===== config.mk =====
export PLATFORM = ihp-sg13g2
export DESIGN_NAME = serial_adder_ctrl
export DESIGN_NICKNAME = d
export VERILOG_FILES = /design/src/rtl/serial_adder_ctrl_pkg.sv /design/src/rtl/full_adder.sv /design/src/rtl/serial_adder_ctrl.sv
export SDC_FILE = /design/constraint.sdc
export NUM_CORES = 1
export LEC_CHECK = 0
export BUFFER_PORTS_ARGS = -buffer_cell sg13g2_buf_4
export CAP_MARGIN = 20
export CORE_ASPECT_RATIO = 1.25
export CORE_MARGIN = 20
export CORE_UTILIZATION = 59
export DETAILED_ROUTE_END_ITERATION = 12
export PLACE_DENSITY_LB_ADDON = 0.15
export SYNTH_ARGS = -nofsm -noshare
export SYNTH_HDL_FRONTEND = slang
export SYNTH_SLANG_ARGS = --single-unit

===== constraint.sdc =====
create_clock -name clk -period 2.7 [get_ports clk]
set_input_delay 0.27 -clock clk [delete_from_list [all_inputs] [get_ports clk]]
set_output_delay 0.27 -clock clk [all_outputs]
set_load 0.1 [all_outputs]

===== src/rtl/serial_adder_ctrl_pkg.sv =====
// rtl/serial_adder_ctrl_pkg.sv - state encoding and counter sizing for the bit-serial adder
package serial_adder_ctrl_pkg;

   localparam logic [1:0] ST_IDLE  = 2'd0;
   localparam logic [1:0] ST_SHIFT = 2'd1;
   localparam logic [1:0] ST_DONE  = 2'd2;

   typedef enum logic [1:0] {
      S_IDLE  = ST_IDLE,
      S_SHIFT = ST_SHIFT,
      S_DONE  = ST_DONE
   } state_t;

   // Bit-position counter width; a 1-bit operand still needs a 1-bit counter.
   function automatic int cnt_width(input int w);
      int c;
      c = $clog2(w);
      return (c < 1) ? 1 : c;
   endfunction

endpackage


===== src/rtl/full_adder.sv =====
// rtl/full_adder.sv - single-bit full adder cell
module full_adder (
   input  logic a,
   input  logic b,
   input  logic cin,
   output logic sum,
   output logic cout
);

   assign sum  = a ^ b ^ cin;
   assign cout = (a & b) | (cin & (a ^ b));

endmodule


===== src/rtl/serial_adder_ctrl.sv =====
// rtl/serial_adder_ctrl.sv - sequences one full_adder cell LSB-first across WIDTH cycles
module serial_adder_ctrl #(
   parameter int WIDTH = 8
) (
   input  logic             clk,
   input  logic             rst_n,
   input  logic             start,
   input  logic [WIDTH-1:0] a,
   input  logic [WIDTH-1:0] b,
   input  logic             cin,
   output logic             ready,
   output logic             busy,
   output logic             done,
   output logic [WIDTH-1:0] sum,
   output logic             cout
);

   import serial_adder_ctrl_pkg::*;

   localparam int            CW   = cnt_width(WIDTH);
   localparam logic [CW-1:0] LAST = CW'(WIDTH - 1);

   state_t           r_state;
   logic [WIDTH-1:0] r_a_sh;
   logic [WIDTH-1:0] r_b_sh;
   logic [WIDTH-1:0] r_s_sh;
   logic             r_carry;
   logic [CW-1:0]    r_cnt;
   logic             r_ready;
   logic             r_busy;
   logic             r_done;
   logic [WIDTH-1:0] r_sum;
   logic             r_cout;

   logic             w_fa_sum;
   logic             w_fa_cout;
   logic [WIDTH-1:0] w_s_next;

   full_adder u_fa (
      .a    (r_a_sh[0]),
      .b    (r_b_sh[0]),
      .cin  (r_carry),
      .sum  (w_fa_sum),
      .cout (w_fa_cout)
   );

   // New sum bit enters at the MSB so the LSB-first stream lands in place after WIDTH shifts.
   assign w_s_next = WIDTH'({w_fa_sum, r_s_sh} >> 1);

   always_ff @(posedge clk or negedge rst_n) begin
      if (!rst_n) begin
         r_state <= S_IDLE;
         r_a_sh  <= '0;
         r_b_sh  <= '0;
         r_s_sh  <= '0;
         r_carry <= 1'b0;
         r_cnt   <= '0;
         r_ready <= 1'b1;
         r_busy  <= 1'b0;
         r_done  <= 1'b0;
         r_sum   <= '0;
         r_cout  <= 1'b0;
      end else begin
         case (r_state)
            S_IDLE: begin
               if (start) begin
                  r_a_sh  <= a;
                  r_b_sh  <= b;
                  r_carry <= cin;
                  r_cnt   <= '0;
                  r_state <= S_SHIFT;
                  r_ready <= 1'b0;
                  r_busy  <= 1'b1;
               end
            end
            S_SHIFT: begin
               r_a_sh  <= r_a_sh >> 1;
               r_b_sh  <= r_b_sh >> 1;
               r_s_sh  <= w_s_next;
               r_carry <= w_fa_cout;
               r_cnt   <= r_cnt + CW'(1);
               if (r_cnt == LAST) begin
                  r_sum   <= w_s_next;
                  r_cout  <= w_fa_cout;
                  r_state <= S_DONE;
                  r_done  <= 1'b1;
               end
            end
            S_DONE: begin
               r_state <= S_IDLE;
               r_done  <= 1'b0;
               r_busy  <= 1'b0;
               r_ready <= 1'b1;
            end
            default: begin
               r_state <= S_IDLE;
               r_done  <= 1'b0;
               r_busy  <= 1'b0;
               r_ready <= 1'b1;
            end
         endcase
      end
   end

   assign ready = r_ready;
   assign busy  = r_busy;
   assign done  = r_done;
   assign sum   = r_sum;
   assign cout  = r_cout;

endmodule

==> key figures, run 1 <==
Status
  • Outcome: complete, no violations

Power and ir drop
  • Pleak: around 120 nW
  • Worst vdd ir: roughly 3.3 mV
  • Cell area power density: 655 nW/um^2

Timing
  • Final TNS setup: 0 ns
  • Tmin final: around 1.2 ns
  • Max Clock Skew: 0.00391 ns
  • Worst Max-Slew Pin Slew: around 0.22 ns
  • Slew HR: 91.0%
  • Hold Vio Cnt, Final: 0
  • Final worst path period share: 45.1%
  • Fmax: approximately 800 MHz
  • Worst hold slack: around 0.23 ns
  • Pins over their fanout limit: 0
  • RSZ-0062 raised after global routing: no
  • Endpoints failing setup: 0
  • Fin. max-slew vios: 0

Cells and area
  • Number of antenna diodes: 0
  • Layout overhead on the synthesized area: 18.5%
  • Number of nets in the layout: a little over 200
  • Commonest cells after routing, fill and taps aside: mux2_1 (46), dfrbpq_1 (41), buf_4 (40)
  • Core Util, Final: 74.7%
  • Leading cell type in the layout, fill and taps excluded: mux2_1
  • Share of layout cells above drive strength 1: ~23%

Setup path
  • Worst-path fanout max: 8
  • Critical Path RT: 2.80 ns
  • Crit path kind: flip-flop to flip-flop
  • Crit end category: flip-flop
  • CP startpoint kind: flip-flop
  • Crit path DAT: about 1.3 ns

Hold path
  • Hold crit path type: primary input to flip-flop

Clocking
  • Max H-tree Level: 3
  • Setup bufs post-CTS: 0
  • CTS Sinks: 41
  • Skew-Pair Late Insertion Delay: about 0.22 ns
  • Post-CTS Resized: 0
  • CTS tree: done
  • CTS buffer count: 9
  • Clk pin slew, worst setup/hold paths: around 0.04 ns
  • CTS Root Cell: buf_4
  • Max Root-Sink Buffers: 2
  • Cts hold-fix bufs: 0

Global route
  • Global-route usage over all layers: under 10%
  • Grt ovf: 0
  • Largest net degree at the start of global routing: 9
  • First-pass GRT wire length: between 8 and 9 mm
  • Vias in the first global route: 1257
  • Initial antenna violation count: 0

Detailed routing
  • Metal3 routed WL: 2.09 mm
  • Vias per inst: 5.90
  • Remaining routing DRC violations: 0
  • Remaining antenna violation count: 0
  • Post-DR wirelength/cell: 26.8 um
  • Post-detailed-routing wire length: 5.15 mm
  • Vias post-DR: 1133
  • First-iteration detailed-routing DRC count: between 60 and 70
  • WL Metal2: 3.01 mm
  • First-pass iteration count of the detailed router: 4
  • Metal4 wire len: 50 um

Synthesis
  • Synthesis Warnings: 1
  • Avg Inst Size Synth: ~24 sq um
  • Syn Nets: 157
  • Synth Instances: approximately 140
  • Synth Cell Area: ~3300 sq um
  • Synth Register Bits: between 40 and 50
  • Synth cell types: 21
  • Post-synthesis sequential area ratio: 60.2%

Floorplan
  • Chip Height: around 120 um
  • Initial Utilization: around 63%
  • Die footprint: roughly 13000 sq um
  • Tapcell count: 0
  • Core area: 5300 sq um
  • Cell Rows: 21
  • Ports: 32
  • Die Span X: roughly 110 um

Placement
  • Detailed Place HPWL: 3.95 mm
  • I/O Buffers: 31
  • Routability cong.: between 0.5 and 0.6

Job
  • Max cap viols: 0
## final cells by class
cell class              instances  area, sq um
flip-flops and latches         41         2010
fillers                       217         1340
multi-input cells              84         1200
repair buffers                 44          544
clock buffers                   9          131
clock inverters                 7         38.1
inverters                       7         38.1
## critical path: stages (launching register included)
cell	delay, ns
dfrbpq_1	0.25
nand2b_2	0.19
nor2_1	0.23
buf_1	0.23
mux2_1	0.21
## where the power goes
group / internal, mW / switching, mW
combinational: 0.455 / 0.525
clock: 0.130 / 0.136
sequential: 1.22 / 0.124
## metal layers
metal,share of wire (%),global-route usage (%)
Metal2,58,15.5
Metal3,41,8.43
Metal4,0.97,0
Metal5,0,0
## final timing paths
path                        endpoint        from  slack, ns  cells after the start
max                           sum[4]  r_state[0]       1.48                      4
min                        r_a_sh[7]        a[7]       0.23                      3
max reg2reg                   sum[4]  r_state[0]       1.48                      4
min reg2reg                     busy        busy       0.30                      2
max in group asynchronous     sum[0]       rst_n       1.77                      4
min in group asynchronous  r_a_sh[7]       rst_n       0.24                      1
## cells in the mapped netlist, drive strengths merged
master | count | share of area (%)
mux2 | 46 | 25
nand2 | 4 | 0.87
a21oi | 5 | 1.4
dfrbpq | 41 | 60
nand3 | 1 | 0.27
nor2b | 2 | 0.54
o21ai | 9 | 2.4
and2 | 1 | 0.27
and3 | 1 | 0.38
inv | 7 | 1.1
a22oi | 1 | 0.33
nor2 | 6 | 1.5
nand2b | 3 | 0.98
or3 | 1 | 0.44
buf | 5 | 2.8
xnor2 | 2 | 0.87
or2 | 2 | 0.54
## cell families (layout without fill, tap and decap cells)
kind of cell	Yosys count	count (layout)	share of synthesized area (%)
buf+inv	12	67	3.97
mux	46	46	25.0
xor+xnor	2	2	0.870
compound gates	15	15	4.13
simple gates	21	21	5.82
flops	41	41	60.2
## sequential cells by signal, summed over array words and instances (netlist names)
register,cells
cout,1
done,1
ready,1
r_carry,1
r_b_sh,8
r_state,2
r_s_sh,7
r_a_sh,8
sum,8
r_cnt,3
busy,1
## metrics by stage
| stage | worst slack (ns) | power (mW) | instances | cell area, sq um |
|---|---|---|---|---|
| 2_1_floorplan | 1.83 | 2.14 | 137 | 3340 |
| 4_1_cts | 1.48 | 2.61 | 192 | 3960 |
| 5_1_grt | 1.42 | 2.72 | 192 | 3960 |
| 3_5_place_dp | 1.49 | 2.34 | 176 | 3790 |
| 3_3_place_gp | 1.56 | 2.31 | 176 | 3790 |
| 6_report | 1.48 | 2.59 | 192 | 3960 |
Note: power is estimated with default switching activity, not from simulation.
==> run 2, diff against run 1 <==
- CORE_UTILIZATION: 59 -> 55
- clock period: 2.7 -> 1.3 ns (I/O delays scaled with it)
==> key figures, run 2 (same netlist as run 1, synthesis figures left out) <==
Status
  • Outcome: complete, no violations

Global route
  • Vias in the first global route: roughly 1300
  • Initial antenna violation count: 0
  • Global-route usage over all layers: 5.89%
  • Largest net degree at the start of global routing: 9
  • Grt ovf: 0
  • First-pass GRT wire length: between 8 and 9 mm

Cells and area
  • Fillers: 256
  • Number of nets in the layout: 210
  • Sequential cell area: 2010 sq um
  • Final std cells w/o fill: around 200
  • Share of layout cells above drive strength 1: roughly a quarter
  • Area of the multi-input gates: roughly 1200 sq um
  • Design Area, Final: approximately 4000 sq um
  • Layout overhead on the synthesized area: 19.3%
  • Core Util, Final: 69.3%
  • Commonest cells after routing, fill and taps aside: mux2_1 (46), dfrbpq_1 (41), buf_4 (40)
  • Number of antenna diodes: 0
  • Leading cell type in the layout, fill and taps excluded: mux2_1

Placement
  • Routability cong.: just under 0.5
  • # placed instances: 179
  • Detailed Place HPWL: ~4.2 mm
  • DP Worst Slack: around 0.14 ns
  • Post-DP Area: ~3800 sq um
  • I/O Buffers: 31

Timing
  • Pins over their fanout limit: 0
  • Final worst setup slack: ~0.14 ns
  • Final worst path period share: slightly below 90%
  • Worst Max-Slew Pin Slew: 0.237 ns
  • Hold Vio Cnt, Final: 0
  • Final TNS setup: 0 ns
  • Slew HR: around nine tenths
  • Fmax: around 860 MHz
  • Tmin final: about 1.2 ns
  • Max Clock Skew: around 0.0047 ns
  • RSZ-0062 raised after global routing: no
  • Fin. max-slew vios: 0
  • Endpoints failing setup: 0

Clocking
  • Max H-tree Level: 3
  • Setup bufs post-CTS: 0
  • CTS tree: done
  • Clk pin slew, worst setup/hold paths: about 0.040 ns
  • Post-CTS Resized: 0
  • Max Root-Sink Buffers: 2
  • Skew-Pair Late Insertion Delay: about 0.23 ns
  • CTS Root Cell: buf_4
  • CTS buffer count: 9
  • Cts hold-fix bufs: 0
  • CTS Sinks: 41

Detailed routing
  • Post-DR wirelength/cell: 27.2 um
  • Remaining antenna violation count: 0
  • First-pass iteration count of the detailed router: 4
  • Post-detailed-routing wire length: ~5.3 mm
  • First-iteration detailed-routing DRC count: 27
  • Remaining routing DRC violations: 0
  • Vias post-DR: approximately 1100
  • Vias per inst: around 5.9

Setup path
  • CP startpoint kind: flip-flop
  • Crit end category: flip-flop
  • Setup crit start: r_state[0]
  • Crit path kind: flip-flop to flip-flop
  • FF-to-FF path depth: 4
  • Worst-path fanout max: 8
  • Crit path DAT: about 1.3 ns
  • Slowest stage cell on the critical path: dfrbpq_1
  • Slowest stage delay, CP: 0.25 ns
  • Worst-path cell chain: nand2b_2 -> nor2_1 -> buf_1 -> mux2_1
  • R2r setup slk: between 0.1 and 0.15 ns
  • FF-to-FF Start: r_state[0]
  • Critical Path RT: about 1.4 ns

Power and ir drop
  • Pleak: between 100 and 150 nW
  • Worst vdd ir: 7.00 mV
  • Cell area power density: approximately 1400 nW/um^2

Floorplan
  • Chip Height: 127 um
  • Core area: 5750 sq um
  • Tapcell count: 0
  • Die Span X: around 110 um
  • Initial Utilization: roughly 58%
  • Ports: 32
  • Cell Rows: 22
  • Die footprint: 13900 sq um

Hold path
  • Hold Crit Depth: 3
  • Hold crit path type: primary input to flip-flop
  • Hold_sp: a[7]

Job
  • Max cap viols: 0
==> run 2: changes by cell type in the layout (fill, tap and decap cells not counted), sizes merged <==
| cell | before | now |
|---|---|---|
| buf | 53 | 56 |
==> run 2: routing by layer <==
layer	track usage (%)	vias to the layer above	wire length [um]
Metal1	-	623	-
Metal2	16.5	515	3140
Metal3	8.27	7	2130
Metal4	0	0	35
Metal5	0	-	0
==> run 2: power breakdown <==
group	switching (mW)	internal [mW]
Clock	0.283	0.270
Sequential	0.249	2.54
Combinational	1.11	0.958
Total	1.64	3.77
==> run 2: worst paths after layout <==
path | endpoint
min in group asynchronous | r_state[0]
max in group asynchronous | sum[2]
setup / recovery | sum[6]
hold / removal | r_a_sh[7]
setup reg to reg | sum[6]
hold reg to reg | r_a_sh[7]
==> run 2: final cells by class <==
type                       count  share of cell area [%]
timing repair buffer          47                    14.3
inverter                       7                   0.957
multi-input combinational     84                    30.0
clock buffer                   9                    3.28
sequential                    41                    50.5
clock inverter                 7                   0.957
==> run 2: through the flow <==
stage / hold WS, ns / power, mW
floorplan: 0.227 / 4.43
global placement: 0.288 / 4.81
detailed placement: 0.292 / 4.89
CTS: 0.0849 / 5.45
global route: 0.0753 / 5.66
finish: 0.0912 / 5.41
==> run 2: critical path: cells and delay by family (launching register included) <==
kind	cells	cell delay, ns
buf+inv	1	0.25
mux	1	0.22
simple gates	2	0.31
flops	1	0.25
==> run 3, diff against run 2 <==
- CORE_UTILIZATION: 55 -> 59
- REMOVE_ABC_BUFFERS: default -> 1
- clock period: 1.3 -> 1.5 ns (I/O delays scaled with it)
==> key figures, run 3 (same netlist as run 1, synthesis figures left out) <==
Status
  • Outcome: complete, no violations

Timing
  • Endpoints failing setup: 0
  • Fmax: between 800 and 900 MHz
  • Fin. max-slew vios: 0
  • Hold Vio Cnt, Final: 0
  • Slew HR: a little over 90%
  • Worst hold slack: between 0.1 and 0.15 ns
  • Final worst path period share: about 75%
  • Final worst setup slack: between 0.3 and 0.4 ns
  • Tmin final: approximately 1.1 ns
  • Pins over their fanout limit: 0
  • Max Clock Skew: a little over 0.006 ns
  • RSZ-0062 raised after global routing: no
  • Worst Max-Slew Pin Slew: approximately 0.23 ns
  • Final TNS setup: 0 ns

Cells and area
  • Design Area, Final: roughly 4000 sq um
  • Number of antenna diodes: 0
  • Share of layout cells above drive strength 1: 22.6%
  • Commonest cells after routing, fill and taps aside: mux2_1 (46), dfrbpq_1 (41), buf_4 (40)
  • Final std cells w/o fill: 195
  • Layout overhead on the synthesized area: 19.2%
  • Number of nets in the layout: 210
  • Leading cell type in the layout, fill and taps excluded: mux2_1
  • Core Util, Final: around 75%

Detailed routing
  • Post-detailed-routing wire length: between 5 and 6 mm
  • Vias post-DR: 1163
  • Post-DR wirelength/cell: around 26 um
  • Metal4 wire len: 54 um
  • Metal3 routed WL: 2.13 mm
  • WL Metal2: 2.90 mm
  • First-pass iteration count of the detailed router: 4
  • Vias per inst: between 5 and 6
  • Remaining routing DRC violations: 0
  • Remaining antenna violation count: 0
  • First-iteration detailed-routing DRC count: 32

Clocking
  • Max Root-Sink Buffers: 2
  • Skew-Pair Late Insertion Delay: ~0.22 ns
  • Clk pin slew, worst setup/hold paths: 0.05 ns
  • CTS Root Cell: buf_4
  • Post-CTS Resized: 0
  • CTS tree: done
  • Cts hold-fix bufs: 0
  • CTS buffer count: 9
  • Max H-tree Level: 3
  • CTS Sinks: approximately 40
  • Setup bufs post-CTS: 0

Power and ir drop
  • Int Pwr: between 3 and 4 mW
  • Flop pwr share: between 50% and 60%
  • Clock Power Share: 10.4%
  • Sw power: around 1.4 mW
  • Total Power: around 4.7 mW
  • Sw Share: a little under a third
  • Worst vdd ir: just under 5 mV
  • Gate power share: 37.9%
  • Cell area power density: roughly 1200 nW/um^2
  • Pleak: around 110 nW

Floorplan
  • Die footprint: about 13000 sq um
  • Die Span X: about 110 um
  • Core area: between 5000 and 6000 sq um
  • Tapcell count: 0
  • Cell Rows: 21
  • Ports: 32
  • Initial Utilization: between 60% and 70%
  • Chip Height: 124 um

Setup path
  • Crit path kind: flip-flop to flip-flop
  • Crit path DAT: approximately 1.2 ns
  • Crit end category: flip-flop
  • Worst-path fanout max: 8
  • CP startpoint kind: flip-flop
  • FF-to-FF Start: r_state[0]
  • Critical Path RT: approximately 1.6 ns
  • Setup crit start: r_state[0]

Hold path
  • Hold crit path type: primary input to flip-flop
  • Hold_sp: a[7]

Global route
  • Vias in the first global route: 1315
  • First-pass GRT wire length: 8.04 mm
  • Initial antenna violation count: 0
  • Grt ovf: 0
  • Largest net degree at the start of global routing: 9
  • Global-route usage over all layers: approximately 5.6%

Placement
  • DP Worst Slack: around 0.38 ns
  • Post-DP Area: ~3800 sq um
  • Routability cong.: 0.502
  • I/O Buffers: 31
  • Detailed Place HPWL: a little under 4 mm
  • # placed instances: 179

Job
  • Max cap viols: 0
==> run 3: power by group through the flow <==
stage,Combinational [mW],Sequential (mW),Clock (mW)
floorplan,0.891,2.86,0
global placement,1.74,2.41,0
detailed placement,1.78,2.44,0
CTS,1.79,2.42,0.497
global route,1.89,2.46,0.538
finish,1.77,2.41,0.485
==> run 3: per-layer routing <==
metal   vias to the layer above  track usage, %  share of wire [%]
Metal1                      620               -                  -
Metal2                      534            14.3                 57
Metal3                        9            8.77                 42
Metal4                        0               0                1.1
Metal5                        -               0                  0
==> run 3: critical path, stage by stage (launching register included) <==
cell	delay, ns
dfrbpq_1	0.25
nand2b_2	0.15
nor2_1	0.15
buf_1	0.24
mux2_1	0.22
==> run 3: final cells by class <==
type	instances	area [sq um]
clock buffers	9	131
clock inverters	7	38.1
fillers	228	1320
inverters	7	38.1
multi-input cells	84	1200
flip-flops and latches	41	2010
repair buffers	47	566
==> run 3: worst paths after layout <==
path                        endpoint  slack [ns]  depth (start not counted)
max                           sum[6]        0.38                          4
min                        r_a_sh[7]        0.11                          3
max reg2reg                   sum[6]        0.38                          4
min reg2reg                    ready        0.30                          2
max in group asynchronous  r_b_sh[0]        0.85                          3
min in group asynchronous  r_s_sh[7]        0.32                          2
